## src/rtl/bus_arbiter_pkg.sv

```systemverilog
// Shared types and address map for the fetch/data bus arbiter.
package bus_arbiter_pkg;

  // Address map: inclusive base/limit pairs
  localparam logic [31:0] IMEM_BASE  = 32'h0000_0000;
  localparam logic [31:0] IMEM_LIMIT = 32'h0000_3FFF;
  localparam logic [31:0] DMEM_BASE  = 32'h0000_4000;
  localparam logic [31:0] DMEM_LIMIT = 32'h0000_6FFF;
  localparam logic [31:0] UART_BASE  = 32'h0000_8000;
  localparam logic [31:0] UART_LIMIT = 32'h0000_800F;
  localparam logic [31:0] GPIO_BASE  = 32'h0000_8010;
  localparam logic [31:0] GPIO_LIMIT = 32'h0000_801F;
  localparam logic [31:0] TIMER_BASE  = 32'h0000_8020;
  localparam logic [31:0] TIMER_LIMIT = 32'h0000_802F;

  typedef enum logic [1:0] {
    ST_IDLE   = 2'd0,
    ST_ACCESS = 2'd1,
    ST_RESP   = 2'd2,
    ST_ERR    = 2'd3
  } arb_state_e;

  typedef enum logic [2:0] {
    RGN_NONE  = 3'd0,
    RGN_IMEM  = 3'd1,
    RGN_DMEM  = 3'd2,
    RGN_UART  = 3'd3,
    RGN_GPIO  = 3'd4,
    RGN_TIMER = 3'd5
  } region_e;

  // Offset-from-base compare: an address below base wraps to a huge offset,
  // so one unsigned compare covers both bounds without a constant ">= 0".
  function automatic logic addr_in_region(input logic [31:0] addr,
                                          input logic [31:0] base,
                                          input logic [31:0] limit);
    return (addr - base) <= (limit - base);
  endfunction

endpackage

```

## src/rtl/bus_arbiter_region_decoder.sv

```systemverilog
// Address region lookup and access-legality check for the granted request.
module region_decoder
  import bus_arbiter_pkg::*;
(
  input  logic [31:0] i_addr,
  input  logic        i_fetch,
  input  logic        i_we,
  output logic        o_fault
);

  region_e w_region;

  // Map the address onto a region; regions never overlap so order is free
  always_comb begin
    w_region = RGN_NONE;
    if (addr_in_region(i_addr, IMEM_BASE, IMEM_LIMIT)) begin
      w_region = RGN_IMEM;
    end else if (addr_in_region(i_addr, DMEM_BASE, DMEM_LIMIT)) begin
      w_region = RGN_DMEM;
    end else if (addr_in_region(i_addr, UART_BASE, UART_LIMIT)) begin
      w_region = RGN_UART;
    end else if (addr_in_region(i_addr, GPIO_BASE, GPIO_LIMIT)) begin
      w_region = RGN_GPIO;
    end else if (addr_in_region(i_addr, TIMER_BASE, TIMER_LIMIT)) begin
      w_region = RGN_TIMER;
    end
  end

  // Flag unmapped addresses, fetches outside imem and data writes into imem
  always_comb begin
    o_fault = 1'b0;
    if (w_region == RGN_NONE) begin
      o_fault = 1'b1;
    end else if (i_fetch && (w_region != RGN_IMEM)) begin
      o_fault = 1'b1;
    end else if (!i_fetch && i_we && (w_region == RGN_IMEM)) begin
      o_fault = 1'b1;
    end
  end

endmodule

```

## src/rtl/bus_arbiter.sv

```systemverilog
// Two-master (fetch/data) to single-bus arbiter, one transaction in flight.
//
// state  | meaning
// -------+-----------------------------------------------------------
// IDLE   | pick a winner, pulse its gnt, latch its request
// ACCESS | drive bus_valid until bus_ready or the wait timer expires
// RESP   | one-cycle rvalid to the owner, rdata already captured
// ERR    | one-cycle err to the owner (decode fault or bus timeout)
module bus_arbiter
  import bus_arbiter_pkg::*;
#(
  parameter int TIMEOUT_CYCLES = 16,
  parameter int STARVE_LIMIT   = 4
) (
  input  logic        clk,
  input  logic        rst,
  // fetch port
  input  logic        if_req,
  input  logic [31:0] if_addr,
  output logic        if_gnt,
  output logic        if_rvalid,
  output logic [31:0] if_rdata,
  output logic        if_err,
  // data port
  input  logic        d_req,
  input  logic [31:0] d_addr,
  input  logic        d_we,
  input  logic [3:0]  d_wstrb,
  input  logic [31:0] d_wdata,
  output logic        d_gnt,
  output logic        d_rvalid,
  output logic [31:0] d_rdata,
  output logic        d_err,
  // bus port
  output logic        bus_valid,
  output logic [31:0] bus_addr,
  output logic        bus_we,
  output logic [3:0]  bus_wstrb,
  output logic [31:0] bus_wdata,
  input  logic [31:0] bus_rdata,
  input  logic        bus_ready
);

  // Wait timer counts down from TIMEOUT_CYCLES-1; terminal count is zero
  localparam int LP_WAIT_W = (TIMEOUT_CYCLES > 1) ? $clog2(TIMEOUT_CYCLES) : 1;
  localparam logic [LP_WAIT_W-1:0] LP_WAIT_LOAD = LP_WAIT_W'(TIMEOUT_CYCLES - 1);
  localparam int LP_STARVE_W = $clog2(STARVE_LIMIT + 1);
  localparam logic [LP_STARVE_W-1:0] LP_STARVE_MAX = LP_STARVE_W'(STARVE_LIMIT);

  arb_state_e r_state;
  arb_state_e w_next_state;

  logic                   r_owner_if;
  logic [31:0]            r_addr;
  logic                   r_we;
  logic [3:0]             r_wstrb;
  logic [31:0]            r_wdata;
  logic [LP_WAIT_W-1:0]   r_wait;
  logic [LP_STARVE_W-1:0] r_starve_cnt;
  logic [31:0]            r_if_rdata;
  logic [31:0]            r_d_rdata;

  logic        w_starved;
  logic        w_pick_if;
  logic        w_pick_d;
  logic        w_grant;
  logic [31:0] w_sel_addr;
  logic        w_sel_we;
  logic        w_fault;
  logic        w_timeout;

  // Arbitration: data first, unless fetch has waited through STARVE_LIMIT data grants
  always_comb begin
    w_starved  = if_req && (r_starve_cnt == LP_STARVE_MAX);
    w_pick_if  = if_req && (!d_req || w_starved);
    w_pick_d   = d_req && !w_starved;
    w_grant    = (r_state == ST_IDLE) && (w_pick_if || w_pick_d);
    w_sel_addr = w_pick_if ? if_addr : d_addr;
    w_sel_we   = w_pick_d && d_we;
    w_timeout  = (r_wait == '0) && !bus_ready;
  end

  region_decoder u_region_decoder (
    .i_addr  (w_sel_addr),
    .i_fetch (w_pick_if),
    .i_we    (w_sel_we),
    .o_fault (w_fault)
  );

  // State register
  always_ff @(posedge clk or posedge rst) begin
    if (rst) begin
      r_state <= ST_IDLE;
    end else begin
      r_state <= w_next_state;
    end
  end

  // Next-state decision
  always_comb begin
    w_next_state = r_state;
    case (r_state)
      ST_IDLE: begin
        if (w_pick_if || w_pick_d) begin
          w_next_state = w_fault ? ST_ERR : ST_ACCESS;
        end
      end
      ST_ACCESS: begin
        if (bus_ready) begin
          w_next_state = ST_RESP;
        end else if (w_timeout) begin
          w_next_state = ST_ERR;
        end
      end
      ST_RESP: w_next_state = ST_IDLE;
      ST_ERR:  w_next_state = ST_IDLE;
      default: w_next_state = ST_IDLE;
    endcase
  end

  // Per-state handshake outputs; grants are combinational and masked while in reset
  always_comb begin
    if_gnt    = 1'b0;
    d_gnt     = 1'b0;
    if_rvalid = 1'b0;
    d_rvalid  = 1'b0;
    if_err    = 1'b0;
    d_err     = 1'b0;
    bus_valid = 1'b0;
    case (r_state)
      ST_IDLE: begin
        if_gnt = !rst && w_pick_if;
        d_gnt  = !rst && w_pick_d;
      end
      ST_ACCESS: bus_valid = 1'b1;
      ST_RESP: begin
        if_rvalid = r_owner_if;
        d_rvalid  = !r_owner_if;
      end
      ST_ERR: begin
        if_err = r_owner_if;
        d_err  = !r_owner_if;
      end
      default: ;
    endcase
  end

  assign bus_addr  = r_addr;
  assign bus_we    = r_we;
  assign bus_wstrb = r_wstrb;
  assign bus_wdata = r_wdata;
  assign if_rdata  = r_if_rdata;
  assign d_rdata   = r_d_rdata;

  // Latch the winner's request so the bus sees stable signals through ACCESS
  always_ff @(posedge clk or posedge rst) begin
    if (rst) begin
      r_owner_if <= 1'b0;
      r_addr     <= '0;
      r_we       <= 1'b0;
      r_wstrb    <= '0;
      r_wdata    <= '0;
    end else if (w_grant) begin
      r_owner_if <= w_pick_if;
      r_addr     <= w_sel_addr;
      r_we       <= w_sel_we;
      r_wstrb    <= w_pick_if ? 4'h0 : d_wstrb;
      r_wdata    <= w_pick_if ? 32'h0 : d_wdata;
    end
  end

  // Bus wait timer: loaded on grant, counts idle ACCESS cycles down to zero
  always_ff @(posedge clk or posedge rst) begin
    if (rst) begin
      r_wait <= '0;
    end else if (w_grant) begin
      r_wait <= LP_WAIT_LOAD;
    end else if ((r_state == ST_ACCESS) && !bus_ready && (r_wait != '0)) begin
      r_wait <= r_wait - 1'b1;
    end
  end

  // Starvation counter: data grants while fetch waits, saturating
  always_ff @(posedge clk or posedge rst) begin
    if (rst) begin
      r_starve_cnt <= '0;
    end else if (!if_req) begin
      r_starve_cnt <= '0;
    end else if (w_grant && w_pick_if) begin
      r_starve_cnt <= '0;
    end else if (w_grant && w_pick_d && (r_starve_cnt != LP_STARVE_MAX)) begin
      r_starve_cnt <= r_starve_cnt + 1'b1;
    end
  end

  // Capture read data on completion; writes report zero, other cycles hold
  always_ff @(posedge clk or posedge rst) begin
    if (rst) begin
      r_if_rdata <= '0;
      r_d_rdata  <= '0;
    end else if ((r_state == ST_ACCESS) && bus_ready) begin
      if (r_owner_if) begin
        r_if_rdata <= r_we ? 32'h0 : bus_rdata;
      end else begin
        r_d_rdata  <= r_we ? 32'h0 : bus_rdata;
      end
    end
  end

endmodule

```

## config.mk

```make
export PLATFORM = asap7
export DESIGN_NAME = bus_arbiter
export DESIGN_NICKNAME = d
export VERILOG_FILES = /design/src/rtl/bus_arbiter_pkg.sv /design/src/rtl/bus_arbiter_region_decoder.sv /design/src/rtl/bus_arbiter.sv
export SDC_FILE = /design/constraint.sdc
export NUM_CORES = 1
export LEC_CHECK = 0
export BUFFER_PORTS_ARGS = -buffer_cell BUFx3_ASAP7_75t_R
export CORE_MARGIN = 2
export CORE_UTILIZATION = 48
export CORNER = TC
export CTS_CLUSTER_DIAMETER = 10
export CTS_CLUSTER_SIZE = 16
export DETAILED_ROUTE_END_ITERATION = 7
export PLACE_DENSITY = 0.77
export SLEW_MARGIN = 20
export SYNTH_ARGS = -nofsm -noshare
export SYNTH_HDL_FRONTEND = slang
export SYNTH_HIERARCHICAL = 1
export SYNTH_MINIMUM_KEEP_SIZE = 0
export SYNTH_SLANG_ARGS = --single-unit
```

## constraint.sdc

```tcl
# times in ps, capacitances in fF
create_clock -name clk -period 468 [get_ports clk]
set_clock_uncertainty 5 [all_clocks]
set_input_delay 0 -clock clk [delete_from_list [all_inputs] [get_ports clk]]
set_output_delay 0 -clock clk [all_outputs]
set_load 1 [all_outputs]
```

==> results by group, run 1 <==
Outcome
  • Status: finished with violations
  • Failing checks: negative setup slack

Worst setup path
  • Critical Path RT: between 500 and 600 ps
  • CP Class: reg2reg
  • R2R Path Start: r_starve_cnt[2]
  • Worst-path maximum fanout: 20
  • CP Launch Point: r_starve_cnt[2]
  • CP max stage delay: 64 ps
  • Slowest cell on the critical path: DFFASRHQNx1
  • Startpoint Class: flip-flop
  • Endpoint class of the critical path: flip-flop
  • CP arrival: 569 ps
  • Crit path cell chain: BUFx3 -> OAI21x1 -> BUFx3 -> AO32x1 -> INVx1 -> OR4x1 -> OR5x1 -> OR5x1 -> OR4x1 -> OA21x2 -> AO221x1 -> OAI21x1 -> AOI211x1

Place
  • DP HPWL: 2415 um
  • PortBufs: 277
  • Worst slack, placed: -19.89 ps
  • Placed cell area: about 150 um^2
  • Placed cells: 1395
  • Final GP Congestion: 0.5996

Yosys
  • Sequential cell area fraction in the yosys report: 45.73%
  • Synth Register Bits: 143
  • Primary FF master, synth: DFFASRHQNx1
  • Yosys cell types: 32
  • FFs w/ async S/R, synth: 100.0%
  • Post-synth top area cell: DFFASRHQNx1
  • Share of the synthesized area in the top cell type: a little under half
  • Syn Area/Cell: 0.1338 um^2
  • Syn Std Cell Area: 118.5 um^2
  • Yosys warning count: 33
  • Synth Instances: 886
  • Synth top area cells: DFFASRHQNx1 46%, AND2x2 7.8%, AO32x1 6.8%

Die
  • Die Ht: 19.71 um
  • Die X: 19.71 um
  • Initial core utilization: 49.18%
  • Top-level port count: 278
  • Rows: 57
  • Core Footprint: 241.0 um^2
  • Die area: 388.6 um^2

Clock tree
  • Clock Path Buffers: 2
  • Depth of the CTS H-tree: 4
  • Root Buffer: BUFx4
  • Skew-Pair Late Insertion Delay: 88 ps
  • CTS tree: built
  • Clk pin slew, worst setup/hold paths: approximately 20 ps
  • Clock sinks: 143
  • CTS Buf Count: 17

Routing
  • DR pass1 iterations: 4
  • Drt first-iter violations: 435
  • Wire per inst: 2.192 um
  • Drt total wl: 4061 um
  • Drc violations: 0
  • DR vias/cell: 6.481
  • Vias: 12010
  • Routed Antenna Nets: 0

Timing
  • Slew @ Worst Pin: 176.3 ps
  • Fin Hold WS: 1.141 ps
  • Max Slew Vio Count: 0
  • Setup tns final: -29.84 ps
  • RSZ-0062 raised after global routing: true
  • Final Hold Violating Endpoints: 0
  • Final setup fails: 1
  • Setup ws final: -29.84 ps
  • Fin crit share: 106.4%
  • Final min period: 497.8 ps
  • Slew headroom: 44.92%
  • Max Clk Rate: 2009 MHz

Global route
  • GR Util All Layers: 11.19%
  • Largest net degree at the start of global routing: 93
  • First-pass GRT wire length: 5619 um
  • Number of global-route vias before repair: 10490
  • GRT overflow: 0

Power and ir drop
  • Maximum vdd drop: 0.005238 V
  • Leak pwr: 147.4 nW
  • Final Power: 2.226 mW
  • PwrDens: between 10000 and 15000 mW/mm^2

Layout
  • Nets: 1864
  • Area delta synth->final: 58.07%
  • Most frequent cells in the layout: 420 x BUFx2, 340 x BUFx3, 153 x INVx1, 143 x DFFASRHQNx1, 143 x TIEHIx1
  • Fillcell total: 971
  • # diodes: 0
  • Final Instance Area: 187.4 um^2
  • Layout cell share with drive strength beyond 1: 55.66%
  • Utilization after layout: 77.74%
  • Final cell count without fillers: 1853
  • Most common cell after layout, fill and taps aside: BUFx2

Worst hold path
  • Worst Hold Class: in2async

Flow run
  • Max cap viols: 0
## worst paths after layout
| check | to | slack (ps) | depth (start not counted) |
|---|---|---|---|
| setup / recovery | r_state[1] | -30 | 13 |
| hold / removal | r_wait[0] | 1 | 7 |
| setup reg to reg | r_state[1] | -30 | 13 |
| hold reg to reg | bus_wdata[8] | 64 | 2 |
| max in group asynchronous | r_starve_cnt[1] | 365 | 9 |
| min in group clk | bus_wdata[16] | 1 | 6 |
## power by group
part	leakage, nW	total (mW)	internal (mW)	switching (mW)
Clock	7.57	0.360	0.181	0.179
Sequential	24.9	0.718	0.599	0.118
Combinational	115	1.15	0.665	0.483
Total	147	2.23	1.44	0.781
## metal layers
metal  routed length, um  global-route usage, %
M6                     0                      0
M7                     0                      0
M2                  1184                  22.64
M5                   198                  3.192
M3                  2062                  22.97
M4                   616                  5.965
## cell families (layout without fill, tap and decap cells)
family / Yosys count / after routing / synth area share (%)
AO/OA/AOI/OAI: 202 / 202 / 17.86
XOR/XNOR: 5 / 5 / 0.6765
buffers and inverters: 245 / 956 / 13.38
flip-flops: 143 / 143 / 45.73
other: 1 / 143 / 0.03690
AND/OR/NAND/NOR: 290 / 290 / 22.31
## state kept, by name, indices dropped and copies added (netlist names)
name	flops
bus_addr	32
bus_wdata	32
d_rdata	32
if_rdata	32
bus_wstrb	4
r_wait	4
r_starve_cnt	3
r_state	2
bus_we	1
r_owner_if	1
## synthesized netlist by cell type, types with 2 or more instances
library cell,count
INVx1,154
DFFASRHQNx1,143
AND2x2,106
AO21x1,73
NOR2x1,70
AO32x1,69
BUFx2,48
OA21x2,43
NAND2x1,39
BUFx6f,31
OR4x1,22
OR3x1,14
OR5x1,12
AND3x1,11
BUFx3,10
AND4x1,7
OAI21x1,5
XNOR2x2,5
AO22x1,3
AOI21x1,3
OR2x2,3
AO221x1,2
BUFx4f,2
NOR3x1,2
OR3x2,2
## final cells by class
class                      instances  area, um^2  area share (%)
tie                              143       6.255           3.338
multi-input combinational        497       48.45           25.86
timing repair buffer             770       62.29           33.24
clock buffer                      18       3.572           1.906
tap                              114       3.324           1.774
clock inverter                    14       2.493           1.331
sequential                       143       54.21           28.93
inverter                         154       6.780           3.618
## worst max-delay path, delay by kind of cell, from the launching register on
family                 cells  cell delay, ps
AND/OR/NAND/NOR            4             172
AO/OA/AOI/OAI              6             154
buffers and inverters      3              85
flip-flops                 1              64
## what timing repair did
action | 4_1_cts | 5_1_grt
hold buffers | 288 | 132
pin swaps | 9 | 1
setup endpoints to repair | 1 | 1
setup buffers | 4 | 0
endpoints found under the hold margin | 194 | 52
gates resized for setup | 0 | 2
cloned | 0 | 0
Power figures use the tool's default switching activity.
==> inputs of run 2 (changes only) <==
--- a/config.mk
+++ b/config.mk
@@ -12,6 +12,7 @@
 export CTS_CLUSTER_DIAMETER = 10
 export CTS_CLUSTER_SIZE = 16
 export DETAILED_ROUTE_END_ITERATION = 7
+export HOLD_SLACK_MARGIN = 2.0
 export PLACE_DENSITY = 0.77
 export SLEW_MARGIN = 20
 export SYNTH_ARGS = -nofsm -noshare
==> results by group, run 2 (synthesized netlist as in run 1, its figures left out) <==
Clock tree
  • Clk pin slew, worst setup/hold paths: 18 ps (-2 ps)
  • Skew-Pair Late Insertion Delay: 85 ps (-3 ps)
  • Root Buffer: BUFx4
  • CTS Buf Count: 17 (unchanged)
  • CTS tree: built
  • Depth of the CTS H-tree: 4 (unchanged)
  • Clock Path Buffers: 2 (unchanged)
  • Clock sinks: 143 (unchanged)

Routing
  • Routed Antenna Nets: 0 (unchanged)
  • Wire per inst: 2.241 um (+2.2%)
  • Drc violations: 0 (unchanged)
  • Vias: 12340 (+2.7%)
  • Drt total wl: 4190 um (+3.2%)
  • DR WL M3: 2106 um (+2.1%)
  • Wire length on M2: 1189 um (+0.42%)
  • Drt first-iter violations: 378 (-13%)
  • DR pass1 iterations: 4 (unchanged)
  • DR vias/cell: 6.597 (+1.8%)
  • M4 wire len: 675 um (+9.6%)

Worst setup path
  • R2R Path Start: r_starve_cnt[1]
  • Endpoint class of the critical path: flip-flop
  • Startpoint Class: flip-flop
  • CP Launch Point: r_starve_cnt[1]
  • Worst-path maximum fanout: 22 (+10%)
  • CP Class: reg2reg
  • Critical Path RT: 537 ps (-2 ps)
  • CP arrival: 568 ps (about the same)

Timing
  • Final Hold Violating Endpoints: 0 (unchanged)
  • Slew @ Worst Pin: 179.5 ps (+3.196 ps)
  • Setup tns final: -30.51 ps (-0.6700 ps)
  • Slew headroom: 43.92% (-1.0 points)
  • Max Clk Rate: 2006 MHz (-0.13%)
  • Final setup fails: 1 (unchanged)
  • Max Slew Vio Count: 0 (unchanged)
  • Final min period: 498.5 ps (+0.6700 ps)
  • RSZ-0062 raised after global routing: true
  • Setup ws final: -30.51 ps (-0.6700 ps)
  • Fin crit share: 106.5% (+0.14 points)

Place
  • Worst slack, placed: -19.89 ps (unchanged)
  • DP HPWL: 2415 um (unchanged)
  • PortBufs: 277 (unchanged)
  • Final GP Congestion: 0.5996 (unchanged)
  • Placed cells: 1395 (unchanged)

Worst hold path
  • Worst Hold Class: in2reg
  • Min-delay src: if_addr[9]

Layout
  • Area delta synth->final: 58.98%
  • Final cell count without fillers: 1870 (+0.92%)
  • # diodes: 0 (unchanged)
  • Layout cell share with drive strength beyond 1: 56.04% (+0.37 points)
  • Utilization after layout: 78.19% (+0.45 points)
  • Nets: 1881 (+0.91%)
  • Most common cell after layout, fill and taps aside: BUFx2
  • Most frequent cells in the layout: 437 x BUFx2, 340 x BUFx3, 153 x INVx1, 143 x DFFASRHQNx1, 143 x TIEHIx1
  • Fillcell total: 962 (-0.93%)

Power and ir drop
  • PwrDens: 12010 mW/mm^2 (+1.1%)
  • Maximum vdd drop: 0.005405 V (+3.2%)
  • Final Power: 2.263 mW (+1.7%)
  • Leak pwr: 148.4 nW (+0.73%)

Outcome
  • Status: finished with violations
  • Failing checks: negative setup slack

Flow run
  • Max cap viols: 0 (unchanged)

Global route
  • First-pass GRT wire length: 5555 um (-1.1%)
  • Number of global-route vias before repair: 10420 (-0.71%)
  • GRT overflow: 0 (unchanged)
  • Largest net degree at the start of global routing: 93 (unchanged)
  • GR Util All Layers: 11.06% (-0.13 points)

Die
  • Die area: 388.6 um^2 (unchanged)
  • Initial core utilization: 49.18% (unchanged)
  • Top-level port count: 278 (unchanged)
  • Die X: 19.71 um (unchanged)
  • Die Ht: 19.71 um (unchanged)
  • Rows: 57 (unchanged)
  • Core Footprint: 241.0 um^2 (unchanged)
run 2: changes by cell type in the layout (fill, tap and decap cells not counted), sizes merged:
cell  delta
BUF     +17
run 2: metal layers:
layer	vias to the layer above	part of all wire, %	track usage [%]
M1	4471	-	-
M2	6307	28	22.41
M3	1329	50	22.70
M4	221	16	5.975
M5	4	4.9	3.048
M6	4	0.024	0
M7	-	0.26	0
run 2: cell type report:
type | count | area (um^2) | area share, %
Tap cell | 114 | 3.324 | 1.764
Clock buffer | 18 | 3.572 | 1.896
Multi-Input combinational cell | 497 | 48.43 | 25.70
Sequential cell | 143 | 54.21 | 28.77
Inverter | 154 | 6.780 | 3.598
Clock inverter | 14 | 2.493 | 1.323
Timing Repair Buffer | 787 | 63.38 | 33.63
Tie cell | 143 | 6.255 | 3.319
run 2: repair_timing:
action / 4_1_cts / 5_1_grt
pin swaps: 9 / 1
setup buffers: 4 / 0
endpoints found under the hold margin: 194 / 62
resized for setup: 0 / 1
endpoints found under the setup margin: 1 / 1
hold buffers: 288 / 149
run 2: worst max-delay path, cell delays in order (launching register included):
cell and delay (ps):
DFFASRHQNx1 70, NAND2x2 14, OR3x2 41, BUFx6f 27, AO32x1 46, OR3x1 38, OR4x1 44, AO21x1 25
OR5x1 47, OR4x1 42, OA21x2 26, AO221x1 31, OAI21x1 10, AOI211x1 19
run 2: path summary, 6_finish.rpt:
check / endpoint / slack [ps] / cells after the start
setup reg to reg: r_state[1] / -31 / 13
setup / recovery: r_state[1] / -31 / 13
max in group asynchronous: bus_wdata[4] / 338 / 9
min in group asynchronous: if_rdata[1] / 14 / 7
hold reg to reg: bus_addr[6] / 66 / 2
hold / removal: bus_addr[9] / 9 / 6
run 2: power by group:
group	total, mW	internal (mW)	switching [mW]
combinational	1.18	0.687	0.496
sequential	0.719	0.599	0.119
clock	0.361	0.181	0.181
total	2.26	1.47	0.796
run 2: stage by stage:
step | area [um^2] | hold WS (ps)
floorplan | 124.8 | 14.09
global placement | 149.6 | 20.91
detailed placement | 149.6 | 21.07
CTS | 177.1 | -49.79
global route | 188.4 | 4.902
finish | 188.4 | 9.347
